The PDK used here is IHP SG13G2 with a modified .lib file: the timing, capacitance and power values were changed, while the .lef, .gds and wire RC files are unchanged. All results below are for the modified .lib, and differ from what the original PDK gives.

File: config.mk
export PLATFORM = ihp-sg13g2
export DESIGN_NAME = alu_sequencer
export DESIGN_NICKNAME = d
export VERILOG_FILES = /design/src/rtl/alu_sequencer_pkg.sv /design/src/rtl/reg_file_4x8.sv /design/src/rtl/alu_sequencer.sv
export SDC_FILE = /design/constraint.sdc
export NUM_CORES = 1
export LEC_CHECK = 0
export BUFFER_PORTS_ARGS = -buffer_cell sg13g2_buf_4
export CAP_MARGIN = 25
export CORE_MARGIN = 20
export CORE_UTILIZATION = 60
export CTS_CLUSTER_DIAMETER = 150
export DETAILED_ROUTE_END_ITERATION = 8
export GPL_ROUTABILITY_DRIVEN = 0
export LIB_FILES = /design/modified/sg13g2_stdcell_typ_1p20V_25C.lib
export PLACE_DENSITY_LB_ADDON = 0.2
export SYNTH_ARGS = -nofsm -noshare
export SYNTH_HDL_FRONTEND = slang
export SYNTH_SLANG_ARGS = --single-unit
File: constraint.sdc
create_clock -name clk -period 2.9 [get_ports clk]
set_input_delay 0.145 -clock clk [delete_from_list [all_inputs] [get_ports clk]]
set_output_delay 0.145 -clock clk [all_outputs]
set_load 0.02 [all_outputs]
File: src/rtl/alu_sequencer_pkg.sv
// Shared definitions for the ALU sequencer: opcode values (also used by the
// ALU model), instruction field positions, FSM state encoding and decode
// helpers.
package alu_sequencer_pkg;

  // Opcodes. ALU opcodes are forwarded unchanged on alu_inst.
  localparam logic [3:0] OP_NOP  = 4'd0;
  localparam logic [3:0] OP_ADD  = 4'd1;
  localparam logic [3:0] OP_SUB  = 4'd2;
  localparam logic [3:0] OP_AND  = 4'd3;
  localparam logic [3:0] OP_OR   = 4'd4;
  localparam logic [3:0] OP_XOR  = 4'd5;
  localparam logic [3:0] OP_NOT  = 4'd6;
  localparam logic [3:0] OP_SHL  = 4'd7;
  localparam logic [3:0] OP_SHR  = 4'd8;
  localparam logic [3:0] OP_EQ   = 4'd9;
  localparam logic [3:0] OP_LDI  = 4'd10;
  localparam logic [3:0] OP_HALT = 4'd15;

  // Instruction field positions. rs2 and the immediate overlap on purpose:
  // an instruction uses one or the other, never both.
  localparam int OPC_MSB = 15;
  localparam int OPC_LSB = 12;
  localparam int RD_MSB  = 11;
  localparam int RD_LSB  = 10;
  localparam int RS1_MSB = 9;
  localparam int RS1_LSB = 8;
  localparam int RS2_MSB = 7;
  localparam int RS2_LSB = 6;
  localparam int IMM_MSB = 7;
  localparam int IMM_LSB = 0;

  // FSM state encoding, exported on the dbg_state port.
  typedef enum logic [2:0] {
    S_FETCH  = 3'd0,
    S_DECODE = 3'd1,
    S_EXEC   = 3'd2,
    S_WB     = 3'd3,
    S_HALT   = 3'd4
  } state_t;

  // Coarse instruction classes the sequencer cares about.
  typedef enum logic [1:0] {
    CLS_NOP  = 2'd0,
    CLS_ALU  = 2'd1,
    CLS_LDI  = 2'd2,
    CLS_HALT = 2'd3
  } op_class_t;

  function automatic logic [3:0] ir_opcode(input logic [15:0] ir);
    return ir[OPC_MSB:OPC_LSB];
  endfunction

  function automatic logic [1:0] ir_rd(input logic [15:0] ir);
    return ir[RD_MSB:RD_LSB];
  endfunction

  function automatic logic [1:0] ir_rs1(input logic [15:0] ir);
    return ir[RS1_MSB:RS1_LSB];
  endfunction

  function automatic logic [1:0] ir_rs2(input logic [15:0] ir);
    return ir[RS2_MSB:RS2_LSB];
  endfunction

  function automatic logic [7:0] ir_imm(input logic [15:0] ir);
    return ir[IMM_MSB:IMM_LSB];
  endfunction

  // Opcodes 11-14 are unassigned and behave exactly like NOP.
  function automatic op_class_t classify(input logic [3:0] opc);
    op_class_t cls;
    case (opc)
      OP_ADD, OP_SUB, OP_AND, OP_OR, OP_XOR,
      OP_NOT, OP_SHL, OP_SHR, OP_EQ:           cls = CLS_ALU;
      OP_LDI:                                  cls = CLS_LDI;
      OP_HALT:                                 cls = CLS_HALT;
      OP_NOP:                                  cls = CLS_NOP;
      default:                                 cls = CLS_NOP;
    endcase
    return cls;
  endfunction

endpackage

File: src/rtl/reg_file_4x8.sv
// Four 8-bit general registers: one synchronous write port, two
// combinational operand read ports and a combinational debug read port.
// All registers are real storage; none reads as a constant.
module reg_file_4x8 (
  input  logic       clk,
  input  logic       rst,
  input  logic       we,
  input  logic [1:0] waddr,
  input  logic [7:0] wdata,
  input  logic [1:0] raddr1,
  output logic [7:0] rdata1,
  input  logic [1:0] raddr2,
  output logic [7:0] rdata2,
  input  logic [1:0] dbg_sel,
  output logic [7:0] dbg_data
);

  logic [7:0] regs [4];

  // Register storage: cleared on reset, written on the rising edge when we is set.
  always_ff @(posedge clk or posedge rst) begin
    if (rst) begin
      for (int i = 0; i < 4; i++) begin
        regs[i] <= 8'h00;
      end
    end else if (we) begin
      regs[waddr] <= wdata;
    end
  end

  // Read ports are plain muxes, so a write is visible right after its edge.
  always_comb begin
    rdata1   = regs[raddr1];
    rdata2   = regs[raddr2];
    dbg_data = regs[dbg_sel];
  end

endmodule

File: src/rtl/alu_sequencer.sv
// Multi-cycle sequencer that fetches 16-bit instructions from a
// combinational ROM, reads operands from a 4x8 register file, drives an
// external registered ALU and writes its result back.
//
// ALU timing contract: alu_inst/alu_op1/alu_op2 are loaded at the edge that
// closes DECODE and stay stable for the whole EXEC cycle; the ALU samples
// them at the edge that closes EXEC (where alu_inst returns to 0) and its
// registered alu_sol is consumed at the edge that closes WB. alu_inst is
// non-zero only during EXEC; the operands keep their last values otherwise.
module alu_sequencer
  import alu_sequencer_pkg::*;
#(
  parameter int PC_W = 8
) (
  input  logic            clk,
  input  logic            rst,
  output logic [PC_W-1:0] imem_addr,
  input  logic [15:0]     imem_data,
  output logic [3:0]      alu_inst,
  output logic [7:0]      alu_op1,
  output logic [7:0]      alu_op2,
  input  logic [7:0]      alu_sol,
  output logic            halted,
  input  logic [1:0]      dbg_sel,
  output logic [7:0]      dbg_data,
  output logic [2:0]      dbg_state
);

  localparam logic [PC_W-1:0] PC_ONE = {{(PC_W-1){1'b0}}, 1'b1};

  state_t          state_q;
  state_t          state_d;
  logic [PC_W-1:0] pc_q;
  logic [15:0]     ir_q;
  logic [3:0]      inst_q;
  logic [7:0]      op1_q;
  logic [7:0]      op2_q;

  // Control strobes from the output decoder.
  logic            ir_load;
  logic            pc_inc;
  logic            opnd_load;
  logic            inst_clear;
  logic            rf_we;
  logic            rf_from_alu;
  logic            halt_flag;

  // Decoded view of the instruction register.
  op_class_t       op_cls;
  logic [3:0]      ir_opc;
  logic [7:0]      rs1_data;
  logic [7:0]      rs2_data;
  logic [7:0]      rf_wdata;

  assign ir_opc = ir_opcode(ir_q);
  assign op_cls = classify(ir_opc);

  // State register: reset always restarts at FETCH.
  always_ff @(posedge clk or posedge rst) begin
    if (rst) begin
      state_q <= S_FETCH;
    end else begin
      state_q <= state_d;
    end
  end

  // Next-state logic: the instruction class picked up in DECODE chooses the path.
  always_comb begin
    state_d = state_q;
    case (state_q)
      S_FETCH:  state_d = S_DECODE;
      S_DECODE: begin
        case (op_cls)
          CLS_ALU:  state_d = S_EXEC;
          CLS_HALT: state_d = S_HALT;
          default:  state_d = S_FETCH;
        endcase
      end
      S_EXEC:   state_d = S_WB;
      S_WB:     state_d = S_FETCH;
      S_HALT:   state_d = S_HALT;
      default:  state_d = S_FETCH;
    endcase
  end

  // Output decoder: one-cycle strobes for the datapath registers below.
  always_comb begin
    ir_load     = 1'b0;
    pc_inc      = 1'b0;
    opnd_load   = 1'b0;
    inst_clear  = 1'b0;
    rf_we       = 1'b0;
    rf_from_alu = 1'b0;
    halt_flag   = 1'b0;
    case (state_q)
      S_FETCH: begin
        ir_load = 1'b1;
        pc_inc  = 1'b1;
      end
      S_DECODE: begin
        opnd_load = (op_cls == CLS_ALU);
        rf_we     = (op_cls == CLS_LDI);
      end
      S_EXEC: begin
        inst_clear = 1'b1;
      end
      S_WB: begin
        rf_we       = 1'b1;
        rf_from_alu = 1'b1;
      end
      S_HALT: begin
        halt_flag = 1'b1;
      end
      default: begin
        halt_flag = 1'b0;
      end
    endcase
  end

  // Program counter: advances once per fetch and wraps modulo 2^PC_W.
  always_ff @(posedge clk or posedge rst) begin
    if (rst) begin
      pc_q <= '0;
    end else if (pc_inc) begin
      pc_q <= pc_q + PC_ONE;
    end
  end

  // Instruction register: captures the ROM word presented during FETCH.
  always_ff @(posedge clk or posedge rst) begin
    if (rst) begin
      ir_q <= 16'h0000;
    end else if (ir_load) begin
      ir_q <= imem_data;
    end
  end

  // ALU opcode: loaded leaving DECODE, cleared leaving EXEC.
  always_ff @(posedge clk or posedge rst) begin
    if (rst) begin
      inst_q <= 4'h0;
    end else if (opnd_load) begin
      inst_q <= ir_opc;
    end else if (inst_clear) begin
      inst_q <= 4'h0;
    end
  end

  // ALU operands: read in DECODE so a later write to rd cannot disturb them.
  always_ff @(posedge clk or posedge rst) begin
    if (rst) begin
      op1_q <= 8'h00;
      op2_q <= 8'h00;
    end else if (opnd_load) begin
      op1_q <= rs1_data;
      op2_q <= rs2_data;
    end
  end

  // Write-back source: ALU result in WB, immediate for LDI in DECODE.
  always_comb begin
    rf_wdata = rf_from_alu ? alu_sol : ir_imm(ir_q);
  end

  reg_file_4x8 u_reg_file (
    .clk      (clk),
    .rst      (rst),
    .we       (rf_we),
    .waddr    (ir_rd(ir_q)),
    .wdata    (rf_wdata),
    .raddr1   (ir_rs1(ir_q)),
    .rdata1   (rs1_data),
    .raddr2   (ir_rs2(ir_q)),
    .rdata2   (rs2_data),
    .dbg_sel  (dbg_sel),
    .dbg_data (dbg_data)
  );

  assign imem_addr = pc_q;
  assign alu_inst  = inst_q;
  assign alu_op1   = op1_q;
  assign alu_op2   = op2_q;
  assign halted    = halt_flag;
  assign dbg_state = state_q;

endmodule

File: ihp-sg13g2_excerpts/config.mk
# Excerpt of ihp-sg13g2/config.mk
# The design's config.mk overrides what is set with ?=.
export DONT_USE_CELLS += \
sg13g2_lgcp_1 \
sg13g2_sighold \
sg13g2_slgcp_1 \
sg13g2_dfrbp_2
export IO_PLACER_V ?= Metal2
export IO_PLACER_H ?= Metal3
export CORE_MARGIN ?= 17.5
export PLACE_DENSITY ?= 0.65
export MIN_ROUTING_LAYER    ?= Metal2
export MAX_ROUTING_LAYER    ?= Metal5
File: ihp-sg13g2_excerpts/tech.lef
# Excerpt of ihp-sg13g2/lef/sg13g2_tech.lef
LAYER Metal1
  TYPE ROUTING ;
  DIRECTION HORIZONTAL ;
  PITCH 0.42 ;
  WIDTH 0.16 ;
END Metal1
LAYER Metal2
  TYPE ROUTING ;
  DIRECTION VERTICAL ;
  PITCH 0.48 ;
  WIDTH 0.20 ;
END Metal2
LAYER Metal3
  TYPE ROUTING ;
  DIRECTION HORIZONTAL ;
  PITCH 0.42 ;
  WIDTH 0.20 ;
END Metal3
LAYER Metal4
  TYPE ROUTING ;
  DIRECTION VERTICAL ;
  PITCH 0.48 ;
  WIDTH 0.20 ;
END Metal4
LAYER Metal5
  TYPE ROUTING ;
  DIRECTION HORIZONTAL ;
  PITCH 0.42 ;
  WIDTH 0.20 ;
END Metal5
# Excerpt of ihp-sg13g2/lef/sg13g2_stdcell.lef
SITE CoreSite
  CLASS CORE ;
  SIZE 0.48 BY 3.78 ;
END CoreSite
File: ihp-sg13g2_excerpts/setRC.tcl
# Excerpt of ihp-sg13g2/setRC.tcl
# kohm/um and pF/um, for estimates until the routed wires are extracted.
set_layer_rc -layer Metal2 -resistance 2.53519E-03 -capacitance 1.69121E-04
set_layer_rc -layer Metal3 -resistance 1.54329E-03 -capacitance 1.82832E-04
set_layer_rc -layer Metal4 -resistance 6.31424E-04 -capacitance 1.66454E-04
set_layer_rc -layer Metal5 -resistance 6.84051E-04 -capacitance 8.57431E-05
set_wire_rc -signal -resistance 2.07259E-03 -capacitance 1.73072E-04
set_wire_rc -clock -resistance 2.48603E-03 -capacitance 1.44812E-04
File: ihp-sg13g2_excerpts/modified/cells.lib
/* Modified .lib (not the original IHP SG13G2 values) */
/* An excerpt, not the whole library; the values are the modified ones that the flow read. It holds,
   for a selection of cell families, the type with the most instances after synthesis (run 1). It
   also covers part of the worst setup path after synthesis (run 1). Some of that path's arcs have
   their delay table, with only the index points near the path's slews and loads. Of an arc's
   conditions, only those that set its delay on the path are kept. Further tables are examples, with
   their first few index points only. Other cells, attributes and tables are omitted. */
/* /design/modified/sg13g2_stdcell_typ_1p20V_25C.lib (modified) */
library (sg13g2_stdcell_typ_1p20V_25C) {
  delay_model : table_lookup;
  capacitive_load_unit (1,pf);
  leakage_power_unit : "1pW";
  time_unit : "1ns";
  voltage_unit : "1V";
  nom_voltage : 1.2;
  power_lut_template (POWER_7x7ds1) {
    variable_1 : input_transition_time;
    variable_2 : total_output_net_capacitance;
  }
  lu_table_template (TIMING_DELAY_7x7ds1) {
    variable_1 : input_net_transition;
    variable_2 : total_output_net_capacitance;
  }
  power_lut_template (passive_POWER_7x1ds1) {
    variable_1 : input_transition_time;
  }
  cell (sg13g2_a21o_1) {
    area : 12.7008;
    cell_leakage_power : 98.1435;
    pin (X) {
      direction : "output";
      function : "((A1*A2)+B1)";
      max_capacitance : 0.3;
      timing () {
        related_pin : "A1";
        timing_sense : positive_unate;
        timing_type : combinational;
        cell_rise (TIMING_DELAY_7x7ds1) {
          index_1 ("0.0186, 0.0966");
          index_2 ("0.001, 0.0234");
          values ( \
            "0.0638073, 0.119653", \
            "0.092148, 0.148093" \
          );
        }
      }
    }
    pin (A1) {
      direction : "input";
      capacitance : 0.00260888;
    }
    pin (A2) {
      direction : "input";
      capacitance : 0.00269505;
    }
    pin (B1) {
      direction : "input";
      capacitance : 0.00252636;
    }
  }
  cell (sg13g2_and4_1) {
    area : 14.5152;
    cell_leakage_power : 74.4354;
    pin (X) {
      direction : "output";
      function : "(A*B*C*D)";
      max_capacitance : 0.3;
      timing () {
        related_pin : "A";
        timing_sense : positive_unate;
        timing_type : combinational;
        cell_rise (TIMING_DELAY_7x7ds1) {
          index_1 ("0.0186, 0.0966, 0.174");
          index_2 ("0.001, 0.0234");
          values ( \
            "0.0762346, 0.131755", \
            "0.0963862, 0.152367", \
            "0.112845, 0.16944" \
          );
        }
      }
    }
    pin (A) {
      direction : "input";
      capacitance : 0.00187212;
    }
    pin (B) {
      direction : "input";
      capacitance : 0.00197167;
    }
    pin (C) {
      direction : "input";
      capacitance : 0.00196804;
    }
    pin (D) {
      direction : "input";
      capacitance : 0.00197433;
    }
  }
  cell (sg13g2_buf_2) {
    area : 9.072;
    cell_leakage_power : 90.7725;
    pin (X) {
      direction : "output";
      function : "A";
      max_capacitance : 0.6;
    }
    pin (A) {
      direction : "input";
      capacitance : 0.00220018;
    }
  }
  cell (sg13g2_buf_4) {
    area : 14.5152;
    pin (X) {
      direction : "output";
      function : "A";
      max_capacitance : 1.2;
      timing () {
        related_pin : "A";
        timing_sense : positive_unate;
        timing_type : combinational;
        cell_rise (TIMING_DELAY_7x7ds1) {
          index_1 ("0.0186, 0.0966");
          index_2 ("0.001, 0.0936");
          values ( \
            "0.0552729, 0.114248", \
            "0.0877984, 0.147696" \
          );
        }
      }
    }
    pin (A) {
      direction : "input";
      capacitance : 0.00310981;
    }
  }
  cell (sg13g2_dfrbpq_1) {
    area : 48.9888;
    cell_leakage_power : 250.153;
    pin (Q) {
      direction : "output";
      function : "IQ";
      max_capacitance : 0.3;
      timing () {
        related_pin : "CLK";
        timing_sense : non_unate;
        timing_type : rising_edge;
        cell_rise (TIMING_DELAY_7x7ds1) {
          index_1 ("0.0186, 0.0966");
          index_2 ("0.001, 0.0234, 0.039");
          values ( \
            "0.142244, 0.201616, 0.241034", \
            "0.176434, 0.236329, 0.275852" \
          );
        }
      }
    }
    pin (CLK) {
      direction : "input";
      capacitance : 0.00221574;
      internal_power () {
        rise_power (passive_POWER_7x1ds1) {
          index_1 ("0.0186, 0.0966, 0.174");
          values ( \
            "0.0138085, 0.0133256, 0.0133586" \
          );
        }
      }
    }
    pin (D) {
      direction : "input";
      capacitance : 0.0011357;
    }
    pin (RESET_B) {
      direction : "input";
      capacitance : 0.00406933;
    }
    ff (IQ,IQN) {
      clear : "RESET_B'";
      clocked_on : "CLK";
      next_state : "D";
    }
  }
  cell (sg13g2_inv_1) {
    area : 5.4432;
    cell_leakage_power : 45.9923;
    pin (Y) {
      direction : "output";
      function : "!(A)";
      max_capacitance : 0.3;
      timing () {
        related_pin : "A";
        timing_sense : negative_unate;
        timing_type : combinational;
        cell_rise (TIMING_DELAY_7x7ds1) {
          index_1 ("0.0186, 0.0966");
          index_2 ("0.001, 0.0234");
          values ( \
            "0.0148066, 0.0611258", \
            "0.02868, 0.0917129" \
          );
        }
      }
    }
    pin (A) {
      direction : "input";
      capacitance : 0.00324022;
    }
  }
  cell (sg13g2_mux2_1) {
    area : 18.144;
    cell_leakage_power : 96.0722;
    pin (X) {
      direction : "output";
      function : "(!S*A0)+(S*A1)";
      max_capacitance : 0.3;
      timing () {
        related_pin : "S";
        timing_sense : negative_unate;
        timing_type : combinational;
        when : "(A0 * !A1)";
        cell_fall (TIMING_DELAY_7x7ds1) {
          index_1 ("0.0186, 0.0966, 0.174");
          index_2 ("0.001, 0.0234");
          values ( \
            "0.0970249, 0.143279", \
            "0.120394, 0.166598", \
            "0.135286, 0.181407" \
          );
        }
      }
      internal_power () {
        related_pin : "S";
        rise_power (POWER_7x7ds1) {
          index_1 ("0.0186, 0.0966, 0.174");
          index_2 ("0.001, 0.0234");
          values ( \
            "0.012889, 0.0134295", \
            "0.0127593, 0.0132724", \
            "0.012715, 0.0131275" \
          );
        }
      }
    }
    pin (A0) {
      direction : "input";
      capacitance : 0.0030308;
    }
    pin (A1) {
      direction : "input";
      capacitance : 0.00314422;
    }
    pin (S) {
      direction : "input";
      capacitance : 0.00550484;
    }
  }
  cell (sg13g2_nand2_1) {
    area : 7.2576;
    cell_leakage_power : 42.2477;
    pin (Y) {
      direction : "output";
      function : "!(A*B)";
      max_capacitance : 0.3;
    }
    pin (A) {
      direction : "input";
      capacitance : 0.00227988;
    }
    pin (B) {
      direction : "input";
      capacitance : 0.00235271;
    }
  }
  cell (sg13g2_nand2b_1) {
    area : 9.072;
    pin (Y) {
      direction : "output";
      function : "!(!A_N*B)";
      max_capacitance : 0.3;
      timing () {
        related_pin : "A_N";
        timing_sense : positive_unate;
        timing_type : combinational;
        cell_rise (TIMING_DELAY_7x7ds1) {
          index_1 ("0.0186, 0.0966, 0.174");
          index_2 ("0.001, 0.0234");
          values ( \
            "0.0406301, 0.0916991", \
            "0.0666441, 0.118158", \
            "0.0830505, 0.135036" \
          );
        }
      }
    }
    pin (A_N) {
      direction : "input";
      capacitance : 0.00177132;
    }
    pin (B) {
      direction : "input";
      capacitance : 0.00239004;
    }
  }
  cell (sg13g2_nor2_2) {
    area : 10.8864;
    pin (Y) {
      direction : "output";
      function : "!(A+B)";
      max_capacitance : 0.3;
      timing () {
        related_pin : "B";
        timing_sense : negative_unate;
        timing_type : combinational;
        cell_fall (TIMING_DELAY_7x7ds1) {
          index_1 ("0.0186, 0.0966");
          index_2 ("0.001, 0.0234, 0.039");
          values ( \
            "0.0102737, 0.0247574, 0.0338285", \
            "0.0200893, 0.0452659, 0.0569088" \
          );
        }
      }
    }
    pin (A) {
      direction : "input";
      capacitance : 0.00591939;
    }
    pin (B) {
      direction : "input";
      capacitance : 0.00571641;
    }
  }
  cell (sg13g2_nor3_1) {
    area : 9.072;
    cell_leakage_power : 74.1656;
    pin (Y) {
      direction : "output";
      function : "!(A+B+C)";
      max_capacitance : 0.3;
    }
    pin (A) {
      direction : "input";
      capacitance : 0.0030712;
    }
    pin (B) {
      direction : "input";
      capacitance : 0.00308271;
    }
    pin (C) {
      direction : "input";
      capacitance : 0.00295674;
    }
  }
  cell (sg13g2_o21ai_1) {
    area : 9.072;
    cell_leakage_power : 49.3896;
    pin (Y) {
      direction : "output";
      function : "!((A1+A2)*B1)";
      max_capacitance : 0.3;
      timing () {
        related_pin : "A1";
        timing_sense : negative_unate;
        timing_type : combinational;
        cell_rise (TIMING_DELAY_7x7ds1) {
          index_1 ("0.0186, 0.0966");
          index_2 ("0.001, 0.0234, 0.039");
          values ( \
            "0.0394365, 0.13194, 0.195281", \
            "0.0562555, 0.151059, 0.214566" \
          );
        }
      }
    }
    pin (A1) {
      direction : "input";
      capacitance : 0.00313554;
    }
    pin (A2) {
      direction : "input";
      capacitance : 0.00310676;
    }
    pin (B1) {
      direction : "input";
      capacitance : 0.00298496;
    }
  }
  cell (sg13g2_or4_1) {
    area : 14.5152;
    cell_leakage_power : 95.5639;
    pin (X) {
      direction : "output";
      function : "(A+B+C+D)";
      max_capacitance : 0.3;
      timing () {
        related_pin : "A";
        timing_sense : positive_unate;
        timing_type : combinational;
        cell_rise (TIMING_DELAY_7x7ds1) {
          index_1 ("0.0186, 0.0966");
          index_2 ("0.001, 0.0234");
          values ( \
            "0.033775, 0.0685955", \
            "0.055315, 0.090059" \
          );
        }
      }
    }
    pin (A) {
      direction : "input";
      capacitance : 0.0031313;
    }
    pin (B) {
      direction : "input";
      capacitance : 0.00302155;
    }
    pin (C) {
      direction : "input";
      capacitance : 0.00298191;
    }
    pin (D) {
      direction : "input";
      capacitance : 0.00288257;
    }
  }
  cell (sg13g2_xnor2_1) {
    area : 14.5152;
    cell_leakage_power : 75.9591;
    pin (Y) {
      direction : "output";
      function : "!(A^B)";
      max_capacitance : 0.3;
      timing () {
        related_pin : "A";
        timing_sense : non_unate;
        timing_type : combinational;
        cell_rise (TIMING_DELAY_7x7ds1) {
          index_1 ("0.0186, 0.0966");
          index_2 ("0.001, 0.0234");
          values ( \
            "0.0288299, 0.0987999", \
            "0.043427, 0.115849" \
          );
        }
      }
      internal_power () {
        related_pin : "B";
        rise_power (POWER_7x7ds1) {
          index_1 ("0.0186, 0.0966");
          index_2 ("0.001, 0.0234, 0.039");
          values ( \
            "0.0101024, 0.0100604, 0.00983124", \
            "0.00967419, 0.0098744, 0.00982575" \
          );
        }
      }
    }
    pin (A) {
      direction : "input";
      capacitance : 0.00505961;
    }
    pin (B) {
      direction : "input";
      capacitance : 0.00457948;
    }
  }
}
(results with the modified .lib)
==> After elaboration in Yosys (flattened, before gate mapping) <==
Memory sizes are Yosys's and may differ from the RTL's.
Cells that the tools add are included.
{ "word_totals": {"regBits": 79, "rom_bits": 32, "out_inout_bits": 40, "word_cells": 54, "mem_count": 1} }
{ "classes": {"add_sub_neg": 1, "order_cmp": 5, "eq_ne": 7, "n_mux": 23, "bitwise": 4, "reduce_logical": 3} }
{ "mem_list": {"columns": ["name", "words", "width", "rd", "rd_ports_with_merged_regs", "write_ports", "line_no", "text"], "rows": [
  ["(no name shown)", 16, 2, 1, 0, 0, "alu_sequencer_pkg.sv:73", "case (opc)"]
]} }
{ "op_table": {"columns": ["cell", "count"], "rows": [
  ["8-bit 2-to-1 mux", 8],
  ["8-bit binary-select mux with 2-bit select", 3],
  ["32-bit bitwise mux", 1],
  ["8-bit demux with 2-bit select", 1],
  ["3-bit greater-or-equal comparator, second input constant", 4],
  ["2-bit NOT with 3-bit output", 4],
  ["3-bit case mux with 4 select lines", 1],
  ["8-bit by 1-bit adder with 8-bit output, second input constant", 1],
  ["4-bit 2-to-1 mux", 2],
  ["3-bit by 2-bit equality test with 1-bit output, second input constant", 2],
  ["3-bit case mux with 2 select lines", 1],
  ["1-bit 2-to-1 mux", 5],
  ["2-bit equality test, second input constant", 2],
  ["3-bit by 1-bit equality test with 1-bit output, second input constant", 1],
  ["3-bit equality test, second input constant", 1],
  ["3-bit logical NOT", 1],
  ["3-bit by 1-bit less-than comparator with 1-bit output, second input constant", 1],
  ["2-bit by 1-bit equality test with 1-bit output, second input constant", 1],
  ["1-bit case mux with 2 select lines", 1],
  ["2-bit nonzero test", 1],
  ["1-bit logical AND", 1]
]} }

==> Depth between registers and ports, before layout <==
Gate-level depths: netlist (run 1).
{ "depth": {"depth_word": 6, "ltp_mapped": 8, "mapped_depth_nobuf": 5} }

==> Cells and area by module <==
A second synthesis (run 1) with hierarchy kept.
{ "hier_totals": {"hier_cells": 252, "area_unflattened_um2": 6865.7} }
{ "by_module_without_submodules": {"columns": ["module", "n_inst", "cells_each", "area_per_inst_um2", "seq_area_each_um2"], "rows": [
  ["alu_sequencer", 1, 149, 3628.8, 2302.5],
  ["reg_file_4x8", 1, 103, 3236.9, 1567.6]
]} }

==> Worst setup path before layout (run 1) <==
OpenSTA, ideal clock, no wires.
{ "synth_timing": {"path_type": "register to register", "start": "reg state_q[2] (netlist: dbg_state[2])", "end": "reg op1_q[0] (netlist: alu_op1[0])", "setup_time_ps": 108, "t_arrival_ps": 710, "required_ps": 2792, "slack_ps": 2082, "path_stages_with_launch": 9, "n_path_buf": 4, "period_less_slack_ps": 818, "path_cell_list": "dfrbpq_1 -> buf_4 -> nand2b_1 -> buf_4 -> nor2_2 -> nand3b_1 -> buf_4 -> buf_16 -> mux2_1"} }
{ "synth_between": {"elab_chain_cells": 2} }
{ "synth_rtl": {"columns": ["item", "line_no", "text"], "rows": [
  ["start: declaration", "alu_sequencer.sv:31", "state_t state_q;"],
  ["start signal: assignment", "alu_sequencer.sv:63", "state_q <= state_d;"],
  ["3-bit by 1-bit equality test with 1-bit output", "alu_sequencer.sv:95", "case (state_q)"],
  ["1-bit 2-to-1 mux", "alu_sequencer.sv:95", null],
  ["end signal: assignment", "alu_sequencer.sv:155", "op1_q <= rs1_data;"],
  ["end: declaration", "alu_sequencer.sv:36", "logic [7:0] op1_q;"]
]} }
No other way between the ends.
A chain may end at the register's enable or synchronous reset.

==> Worst setup path after layout (run 1) <==
{ "layout_timing": {"start": "reg state_q[0] (netlist: dbg_state[0])", "end": "reg op1_q[3] (netlist: alu_op1[3])"} }
The elaborated chain is that of the path after synthesis.

==> The excerpt's cells in the synthesized netlist (run 1) <==
{ "synth_cells_by_type": {"columns": ["cell_type", "count", "area_um2"], "rows": [
  ["dfrbpq_1", 79, 3870.1],
  ["mux2_1", 70, 1270.1],
  ["nand2_1", 8, 58.1],
  ["inv_1", 8, 43.5],
  ["xnor2_1", 6, 87.1],
  ["buf_2", 6, 54.4],
  ["o21ai_1", 6, 54.4],
  ["nor3_1", 4, 36.3],
  ["buf_4", 3, 43.5],
  ["nand2b_1", 3, 27.2],
  ["a21o_1", 2, 25.4],
  ["and4_1", 1, 14.5],
  ["or4_1", 1, 14.5],
  ["nor2_2", 1, 10.9],
  ["types not in the excerpt (15)", 53, 1268.3],
  ["all cells", 251, 6878.4]
]} }

==> Cell delays on the worst setup path before layout (run 1) <==
OpenSTA, ideal clock, no wires.
{ "synth_path_start": {"path_type": "register to register", "launch_clock_arrival_ns": 0.0000} }
{ "synth_arcs": {"columns": ["cell_type", "pins", "edge_in_out", "input_transition_ns", "output_load_pF", "arc_delay_ns", "t_out_ns"], "rows": [
  ["dfrbpq_1", "CLK -> Q", "rise -> rise", 0.0000, 0.0232, 0.1929, 0.1929],
  ["buf_4", "A -> X", "rise -> rise", 0.0933, 0.0194, 0.0983, 0.2912],
  ["nand2b_1", "A_N -> Y", "rise -> rise", 0.0307, 0.0032, 0.0498, 0.3410],
  ["buf_4", "A -> X", "rise -> rise", 0.0240, 0.0294, 0.0756, 0.4166],
  ["nor2_2", "B -> Y", "rise -> fall", 0.0361, 0.0046, 0.0152, 0.4318],
  ["nand3b_1", "B -> Y", "fall -> rise", 0.0135, 0.0032, 0.0263, 0.4580],
  ["buf_4", "A -> X", "rise -> rise", 0.0296, 0.0479, 0.0898, 0.5478],
  ["buf_16", "A -> X", "rise -> rise", 0.0498, 0.0556, 0.0639, 0.6117],
  ["mux2_1", "S -> X", "rise -> fall", 0.0226, 0.0011, 0.0985, 0.7103]
]} }
{ "synth_capture": {"t_arrival_ns": 0.7103, "required_ns": 2.7922, "slack_ns": 2.0820} }

(results with the modified .lib)
==> results of run 1 <==
-- sequential cells by signal (all words and copies together), names as in the netlist --
name	count
ir_q	16
alu_op2	8
u_reg_file.regs	32
alu_inst	4
dbg_state	3
imem_addr	8
alu_op1	8
-- cells by family after synthesis --
| kind of cell | count (synthesis) |
|---|---|
| buffers and inverters | 24 |
| xor gates and xnor gates | 8 |
| and+or+nand+nor | 36 |
| AOI/OAI and AO/OA | 10 |
| DFF | 79 |
| muxes | 94 |
-- layer usage --
metal	track usage	wire, um
Metal3	0.107	4490
Metal5	0	0
Metal2	0.200	6650
Metal4	0	74
-- layout by cell type (no fill, tap or decap), types with 3 or more instances in the layout --
cell type,netlist,final
mux2_1,70,70
dfrbpq_1,79,79
buf_1,6,23
buf_8,0,16
nor4_2,3,3
nand2b_1,3,3
mux4_1,24,24
xnor2_1,6,6
o21ai_1,6,6
nand2_1,8,8
buf_4,3,68
nor3_1,4,4
inv_1,8,8
nand3_1,5,5
-- final timing paths --
kind                               startpoint                 end  cells past startpoint
worst max-delay path             dbg_state[0]          alu_op1[3]                      6
min in group asynchronous                 rst        imem_addr[4]                      2
worst min-delay path            imem_data[10]            ir_q[10]                      3
max in group asynchronous                 rst  u_reg_file.regs[9]                      6
worst max register to register   dbg_state[0]          alu_op1[3]                      6
worst min register to register   imem_addr[7]        imem_addr[7]                      1
-- power by group --
| part | internal (mW) | total, mW | switching (mW) |
|---|---|---|---|
| logic | 1.56 | 2.20 | 0.649 |
| clock network | 0.735 | 0.962 | 0.228 |
| registers | 2.77 | 3.09 | 0.312 |
-- critical path, cell delays in order (launching register included) --
cell	delay [ns]
dfrbpq_1	0.16
buf_1	0.11
nand2b_1	0.17
nor2_2	0.05
nand3b_1	0.21
buf_1	0.19
mux2_1	0.12
-- stage by stage --
step                hold WS (ns)  instances  worst slack, ns
floorplan                  0.213        251             1.79
global placement           0.217        325             1.85
detailed placement         0.221        325             1.80
CTS                       0.0216        343             1.78
global route              0.0187        343             1.70
finish                    0.0296        343             1.79
-- final cells by class --
class,count,area [um2],area share
Sequential cell,79,3870,0.470
Multi-Input combinational cell,148,2780,0.337
Timing Repair Buffer,90,1140,0.138
Clock buffer,18,401,0.0487
Inverter,8,43.5,0.00529
==> results.toml, run 1 <==
[timing]
finalSetupViolCount = 0
finClkSkew_ns = 0.00263
fanout_violations = 1
fin_crit_sh = 0.384
setup_repair_after_global_routing_missed_its_margin = "no"
slew_headroom = 0.867
setup-tns-final_ns = 0
hold_viol = 0
final_period_minus_worst_setup_slack_ns = 1.11
achievable-frequency_mhz = 898
finalMaxSlewViolations = 0
max_slew.worst_pin.slew_ns = 0.333

[global_routing]
via_count_of_the_first_global_routing_pass = 2463
grt_first_pass_wirelength_um = 17500
grt_start_max_net_pins = 17
grtUsageTotal = 0.0739
antenna_found_initial = 0
grt_ovf = 0

[clocking]
cts_num_sinks = 79
cts_max_level = 4
clk_root_buffer_cell = "buf_4"
clk_latency_ns = 0.23
clk_pin_slew_ns = 0.02
postCtsSetupBuffers = 0
numCtsBuffers = 17
post_cts_hold_buffer_count = 0
cts_resized = 0
clockBufferDepth = 2
cts_tree = "built"

[yosys]
synth.yosys.warnings = 1
yosys.cell_count.top_type = "dfrbpq_1"
synthesis.area_um2 = 6880
synth_comb_area_leader = "multiplexers"
post_synth_and_or_nand_nor_area_fraction = 0.0543
synth_cell_type_count = 29
synth.ff_latch_count = 79
mean_area_per_synthesized_cell_um2 = 27.4
synth_nets = 279
synth.cells.most_frequent = "79 x dfrbpq_1, 70 x mux2_1, 24 x mux4_1, 8 x inv_1, 8 x nand2_1"
post_synth_inst_count = 251
share_of_cell_area_taken_by_muxes_after_synthesis = 0.318
post-synth-top-area-fraction = 0.563
seq_area_frac_synth = 0.563
ys.flop_type = "dfrbpq_1"
area_share_of_xor_xnor_cells_in_the_synthesized_design = 0.0169
synth_top_area_cell = "dfrbpq_1"
compound_gate_portion_of_the_synthesized_area = 0.0150
netlist_top_cells_area = "dfrbpq_1 56%, mux2_1 18%, mux4_1 13%"

[drt]
final_routed_wire_length_divided_by_cell_count_um = 32.7
drc = 0
routed_wire_length_um = 11200
drt_pass1_iterations = 4
route.antenna.remaining_nets = 0
routed-via-count = 2226
viasPerCell = 6.49
detailedRoute.firstIterationViolations = 146

[placed_design]
placedInstanceArea_um2 = 7830
place.detailed.hpwl_um = 8640
numPortBuffers = 67

[setup_path]
cp_data_arrival_time_ns = 1.24
worstPathMaxFanout = 8
critPathLaunchType = "flip-flop"
worst_setup_path_end_kind = "flip-flop"
critPathKind = "flip-flop to flip-flop"
reg2reg_slack_ns = 1.79
worstPathRequired_ns = 3.03

[power]
p_total_mw = 6.25
p_leak_nw = 141
worst_case_vdd_ir_drop_mv = 5.88
power.density_cell_area_nw_per_um2 = 760

[layout]
layout-drive-gt1-share = 0.262
layout.nets = 372
fin_util = 0.757
fillCellCount = 410
synthToLayoutAreaGrowth_pct = 19.7
final_design_area_no_fill_um2 = 8230
antenna_cells = 0

[die]
die_w_um = 147
floorplan.core_area_um2 = 10900
initial_utilization = 0.632
io_pins = 68
design.die.area_um2 = 21600
chipHeight_um = 147
placement_rows = 27
taps = 0

[status]
result_of_the_run = "complete, but fails checks"
failed_checks = "fanout limit"

[hold_path]
hold_class = "primary input to flip-flop"

[job]
maxcap_violations = 0
Note: power is estimated with default switching activity, not from simulation.
==> run 2: changes to the inputs <==
- CORE_UTILIZATION: 60 -> 51
- clock period: 2.9 -> 1 ns (I/O delays scaled with it)
(results with the modified .lib)
==> run 2 against run 1 <==
The run still ends with fanout limit unresolved. Core utilization shrank 10 points. Sequential share of layout area decreased by 1.9 points. Hold slack improved by 0.042 ns. Wire length rose by 1.9%. Register-to-register slack got worse by 1.7 ns. Cell area is 4.3% higher. Via count fell by 0.90%. Die area up 13%. Critical path type unchanged. Highest routed layer unchanged.
==> results.toml, run 2 (synthesized netlist as in run 1, its figures left out) <==
[status]
result_of_the_run = "complete, but fails checks"
failed_checks = "fanout limit"

[timing]
hold_viol = 0
setup-tns-final_ns = 0
fanout_violations = 1
setup_repair_after_global_routing_missed_its_margin = "no"
final_period_minus_worst_setup_slack_ns = 0.881
fin_crit_sh = 0.881
achievable-frequency_mhz = 1140
finalMaxSlewViolations = 0
max_slew.worst_pin.slew_ns = 0.308
finalSetupViolCount = 0
hold_slack_ns = 0.0714
finClkSkew_ns = 0.00224
slew_headroom = 0.877

[clocking]
clk_root_buffer_cell = "buf_4"
cts_max_level = 4
cts_tree = "built"
cts_resized = 0
postCtsSetupBuffers = 0
cts_num_sinks = 79
post_cts_hold_buffer_count = 16
clk_pin_slew_ns = 0.02
numCtsBuffers = 17
clk_latency_ns = 0.23
clockBufferDepth = 2

[layout]
multi_input_area_um2 = 2780
antenna_cells = 0
fillCellCount = 591
final_common_cell = "dfrbpq_1"
layout-drive-gt1-share = 0.262
finish.cell_count_without_fillers = 370
final-seq-area_um2 = 3870
synthToLayoutAreaGrowth_pct = 24.8
layout.nets = 399
layout_common_cells = "79 x dfrbpq_1, 70 x mux2_1, 68 x buf_4"
largest_reg_flops = 32
largestRegisters = "u_reg_file.regs (32), ir_q (16)"
max_flop_register = "u_reg_file.regs"
final_design_area_no_fill_um2 = 8590

[setup_path]
cp_data_arrival_time_ns = 1.01
worst_setup_path_end_kind = "flip-flop"
worstPathRequired_ns = 1.13
critPathLaunchType = "flip-flop"
worstPathMaxFanout = 7
critPathKind = "flip-flop to flip-flop"

[die]
die_w_um = 156
placement_rows = 30
io_pins = 68
floorplan.core_area_um2 = 13100
taps = 0
design.die.area_um2 = 24400
initial_utilization = 0.524
chipHeight_um = 156

[drt]
route.antenna.remaining_nets = 0
drt_pass1_iterations = 4
drc = 0
route.metal3.wl_um = 4580
wl_metal4_um = 28
final_routed_wire_length_divided_by_cell_count_um = 30.9
detailedRoute.firstIterationViolations = 78
routed-via-count = 2206
routed.top_layer = "Metal4"
viasPerCell = 5.96
wirelength_metal2_um = 6820
routed_wire_length_um = 11400

[hold_path]
hold_class = "primary input to flip-flop"

[power]
p_total_mw = 18.3
power.density_cell_area_nw_per_um2 = 2130
p_leak_nw = 222
worst_case_vdd_ir_drop_mv = 21.0

[global_routing]
grt_first_pass_wirelength_um = 17800
grtUsageTotal = 0.0672
grt_ovf = 0
via_count_of_the_first_global_routing_pass = 2472
grt_start_max_net_pins = 17
antenna_found_initial = 0

[job]
maxcap_violations = 0

[placed_design]
place.detailed.hpwl_um = 8810
placedInstanceArea_um2 = 7920
numPortBuffers = 67
dpl.cell_count = 336
## run 2: cell types whose count changed in the layout (fill, tap and decap cells not counted)
cell,delta
inv_2,+1
inv_1,-1
buf_2,+6
buf_1,+5
dlygate4sd3_1,+16
## run 2: worst paths after layout
kind | cells after the start | start | endpoint | slack [ns]
max | 4 | ir_q[14] | alu_op1[6] | 0.12
min | 3 | alu_sol[6] | u_reg_file.regs[6] | 0.07
max reg2reg | 4 | ir_q[14] | alu_op1[6] | 0.12
min reg2reg | 1 | imem_addr[7] | imem_addr[7] | 0.22
max in group asynchronous | 4 | rst | ir_q[3] | 0.61
min in group asynchronous | 3 | rst | alu_op2[3] | 0.12
## run 2: stage by stage
step                utilization  worst slack (ns)
finish                    0.654             0.119
global route              0.654            0.0297
CTS                       0.654            0.0941
detailed placement        0.604             0.100
global placement          0.604             0.119
floorplan                     -             0.182
## run 2: power by group
group          internal, mW  total [mW]  switching [mW]
combinational          4.69        6.59            1.90
clock                  2.13        2.81           0.677
sequential             8.04        8.90           0.864
total                  14.9        18.3            3.44
## run 2: layout make-up
cell class / instances / share of cell area
Clock buffer: 18 / 0.0467
Inverter: 8 / 0.00528
Multi-Input combinational cell: 148 / 0.324
Sequential cell: 79 / 0.451
Timing Repair Buffer: 117 / 0.174
## run 2: worst max-delay path: stages, from the launching register on
cell	delay, ns
dfrbpq_1	0.22
o21ai_1	0.10
nand3b_1	0.20
buf_1	0.16
mux2_1	0.11
## run 2: per-layer routing
metal	global-route usage	vias to the layer above
Metal1	-	1259
Metal2	0.183	941
Metal3	0.0963	6
Metal4	0	0
Metal5	0	-
==> run 3: changes to the inputs <==
- CORE_UTILIZATION: 51 -> 52
- CTS_BUF_LIST: not set -> sg13g2_buf_8
(results with the modified .lib)
==> run 3 against run 2 <==
The run still ends with fanout limit unresolved. Clock skew up 0.0030 ns. Worst setup slack better by 0.0052 ns. First-iteration DRC count up 19%. Combinational power about the same. Die area down 1.4%. Via count up 2.1%. Critical path depth up 1. Sequential share of layout area up 1.1 points. Fmax up 0.59%. Flip-flop and latch count unchanged. Wire length up 0.95%. Clock power up 2%. Critical endpoint unchanged. Largest power group unchanged.
==> results.toml, run 3 (synthesized netlist as in run 1, its figures left out) <==
[status]
result_of_the_run = "complete, but fails checks"
failed_checks = "fanout limit"

[die]
die_w_um = 155
chipHeight_um = 155
design.die.area_um2 = 24000
placement_rows = 29
initial_utilization = 0.547
floorplan.core_area_um2 = 12600
io_pins = 68
taps = 0

[power]
intPower_mw = 14.9
p_switching_mw = 3.48
worst_case_vdd_ir_drop_mv = 45.9
power.density_cell_area_nw_per_um2 = 2190
switching_share = 0.189
seqPwrFrac = 0.483
p_leak_nw = 210
p_total_mw = 18.4
clock_power_share = 0.156
pwr-share-comb = 0.360

[clocking]
clk_pin_slew_ns = 0.02
post_cts_hold_buffer_count = 2
postCtsSetupBuffers = 0
cts_tree = "built"
clockBufferDepth = 2
cts_num_sinks = 79
cts_max_level = 4
numCtsBuffers = 17
clk_root_buffer_cell = "buf_8"
cts_resized = 0
clk_latency_ns = 0.16

[setup_path]
worst_path_dominant_cell_family = "simple AND/OR/NAND/NOR gates"
cp_data_arrival_time_ns = 0.93
worst_setup_path_end_kind = "flip-flop"
reg2reg_slack_ns = 0.12
worstPathRequired_ns = 1.05
worst_path_max_delay_cell = "dfrbpq_1"
path_buf_inv = 1
critPathKind = "flip-flop to flip-flop"
critPathMaxStageDelay_ns = 0.20
reg2reg_depth = 5
rr_startpoint = "dbg_state[2]"
worstPathMaxFanout = 8
worstPathCellList = "nand2b_1 -> nor2_2 -> nand3b_1 -> buf_2 -> mux2_1"
critPathLaunchType = "flip-flop"
rr_endpoint = "alu_op1[6]"

[hold_path]
hold_class = "primary input to flip-flop"
hold_start = "imem_data[13]"
hold_end = "ir_q[13]"
timing.hold.worst_path_depth = 2

[timing]
finClkSkew_ns = 0.00527
fin_crit_sh = 0.875
final_period_minus_worst_setup_slack_ns = 0.875
hold_viol = 0
fanout_violations = 1
achievable-frequency_mhz = 1140
finalMaxSlewViolations = 0
finalSetupViolCount = 0
setup-tns-final_ns = 0
slew_headroom = 0.881
max_slew.worst_pin.slew_ns = 0.297
setup_repair_after_global_routing_missed_its_margin = "no"

[global_routing]
antenna_found_initial = 0
grt_start_max_net_pins = 17
via_count_of_the_first_global_routing_pass = 2475
grt_first_pass_wirelength_um = 17600
grt_ovf = 0
grtUsageTotal = 0.0679

[placed_design]
place.detailed.hpwl_um = 8890
numPortBuffers = 67
dpl.cell_count = 338

[layout]
layout.nets = 387
largest_reg_flops = 32
synthToLayoutAreaGrowth_pct = 21.8
finish.cell_count_without_fillers = 358
fillCellCount = 532
final_common_cell = "dfrbpq_1"
layout_common_cells = "79 x dfrbpq_1, 70 x mux2_1, 67 x buf_4"
largestRegisters = "u_reg_file.regs (32), ir_q (16)"
layout-drive-gt1-share = 0.271
max_flop_register = "u_reg_file.regs"
antenna_cells = 0

[drt]
routed-via-count = 2252
detailedRoute.firstIterationViolations = 93
drt_pass1_iterations = 4
route.antenna.remaining_nets = 0
viasPerCell = 6.29
drc = 0
final_routed_wire_length_divided_by_cell_count_um = 32.2
routed_wire_length_um = 11500

[job]
maxcap_violations = 0
-- run 3: worst max path at each step --
| stage | start | end | slack [ns] | cells past startpoint |
|---|---|---|---|---|
| 2_1_floorplan | dbg_state[2] | alu_op1[0] | 0.18 | 8 |
| 3_3_place_gp | dbg_state[2] | alu_op1[0] | 0.14 | 5 |
| 3_5_place_dp | dbg_state[2] | alu_op2[6] | 0.11 | 5 |
| 4_1_cts | dbg_state[2] | alu_op1[2] | 0.11 | 5 |
| 5_1_grt | dbg_state[2] | alu_op1[6] | 0.05 | 5 |
| 6_report | dbg_state[2] | alu_op1[6] | 0.12 | 5 |
-- run 3: power by group through the flow --
stage | logic, mW | registers [mW] | clock network, mW
3_5_place_dp | 6.68 | 8.94 | 0
5_1_grt | 6.98 | 9.03 | 3.03
6_report | 6.62 | 8.88 | 2.87
4_1_cts | 6.69 | 8.90 | 2.91
3_3_place_gp | 6.60 | 8.89 | 0
2_1_floorplan | 4.67 | 8.91 | 0
-- run 3: metrics by stage --
step	cell area (um2)	hold WS (ns)	setup WS, ns	util
finish	8380	0.0357	0.125	0.666
CTS	8380	0.0226	0.105	0.666
detailed placement	7940	0.168	0.113	0.631
global route	8380	0.0125	0.0470	0.666
global placement	7940	0.169	0.140	0.631
floorplan	6880	0.118	0.182	-
-- run 3: layer usage --
layer | vias up | global-route usage | wire length (um)
Metal3 | 19 | 0.107 | 5020
Metal2 | 996 | 0.172 | 6350
Metal4 | 0 | 0.000578 | 163
Metal5 | - | 0 | 0
Metal1 | 1237 | - | -
-- run 3: layout make-up --
type,instances,area [um2],share of cell area
Multi-Input combinational cell,148,2780,0.332
Sequential cell,79,3870,0.462
Timing Repair Buffer,105,1280,0.153
Inverter,8,45.4,0.00541
Clock buffer,17,401,0.0479
Clock inverter,1,5.44,0.000650
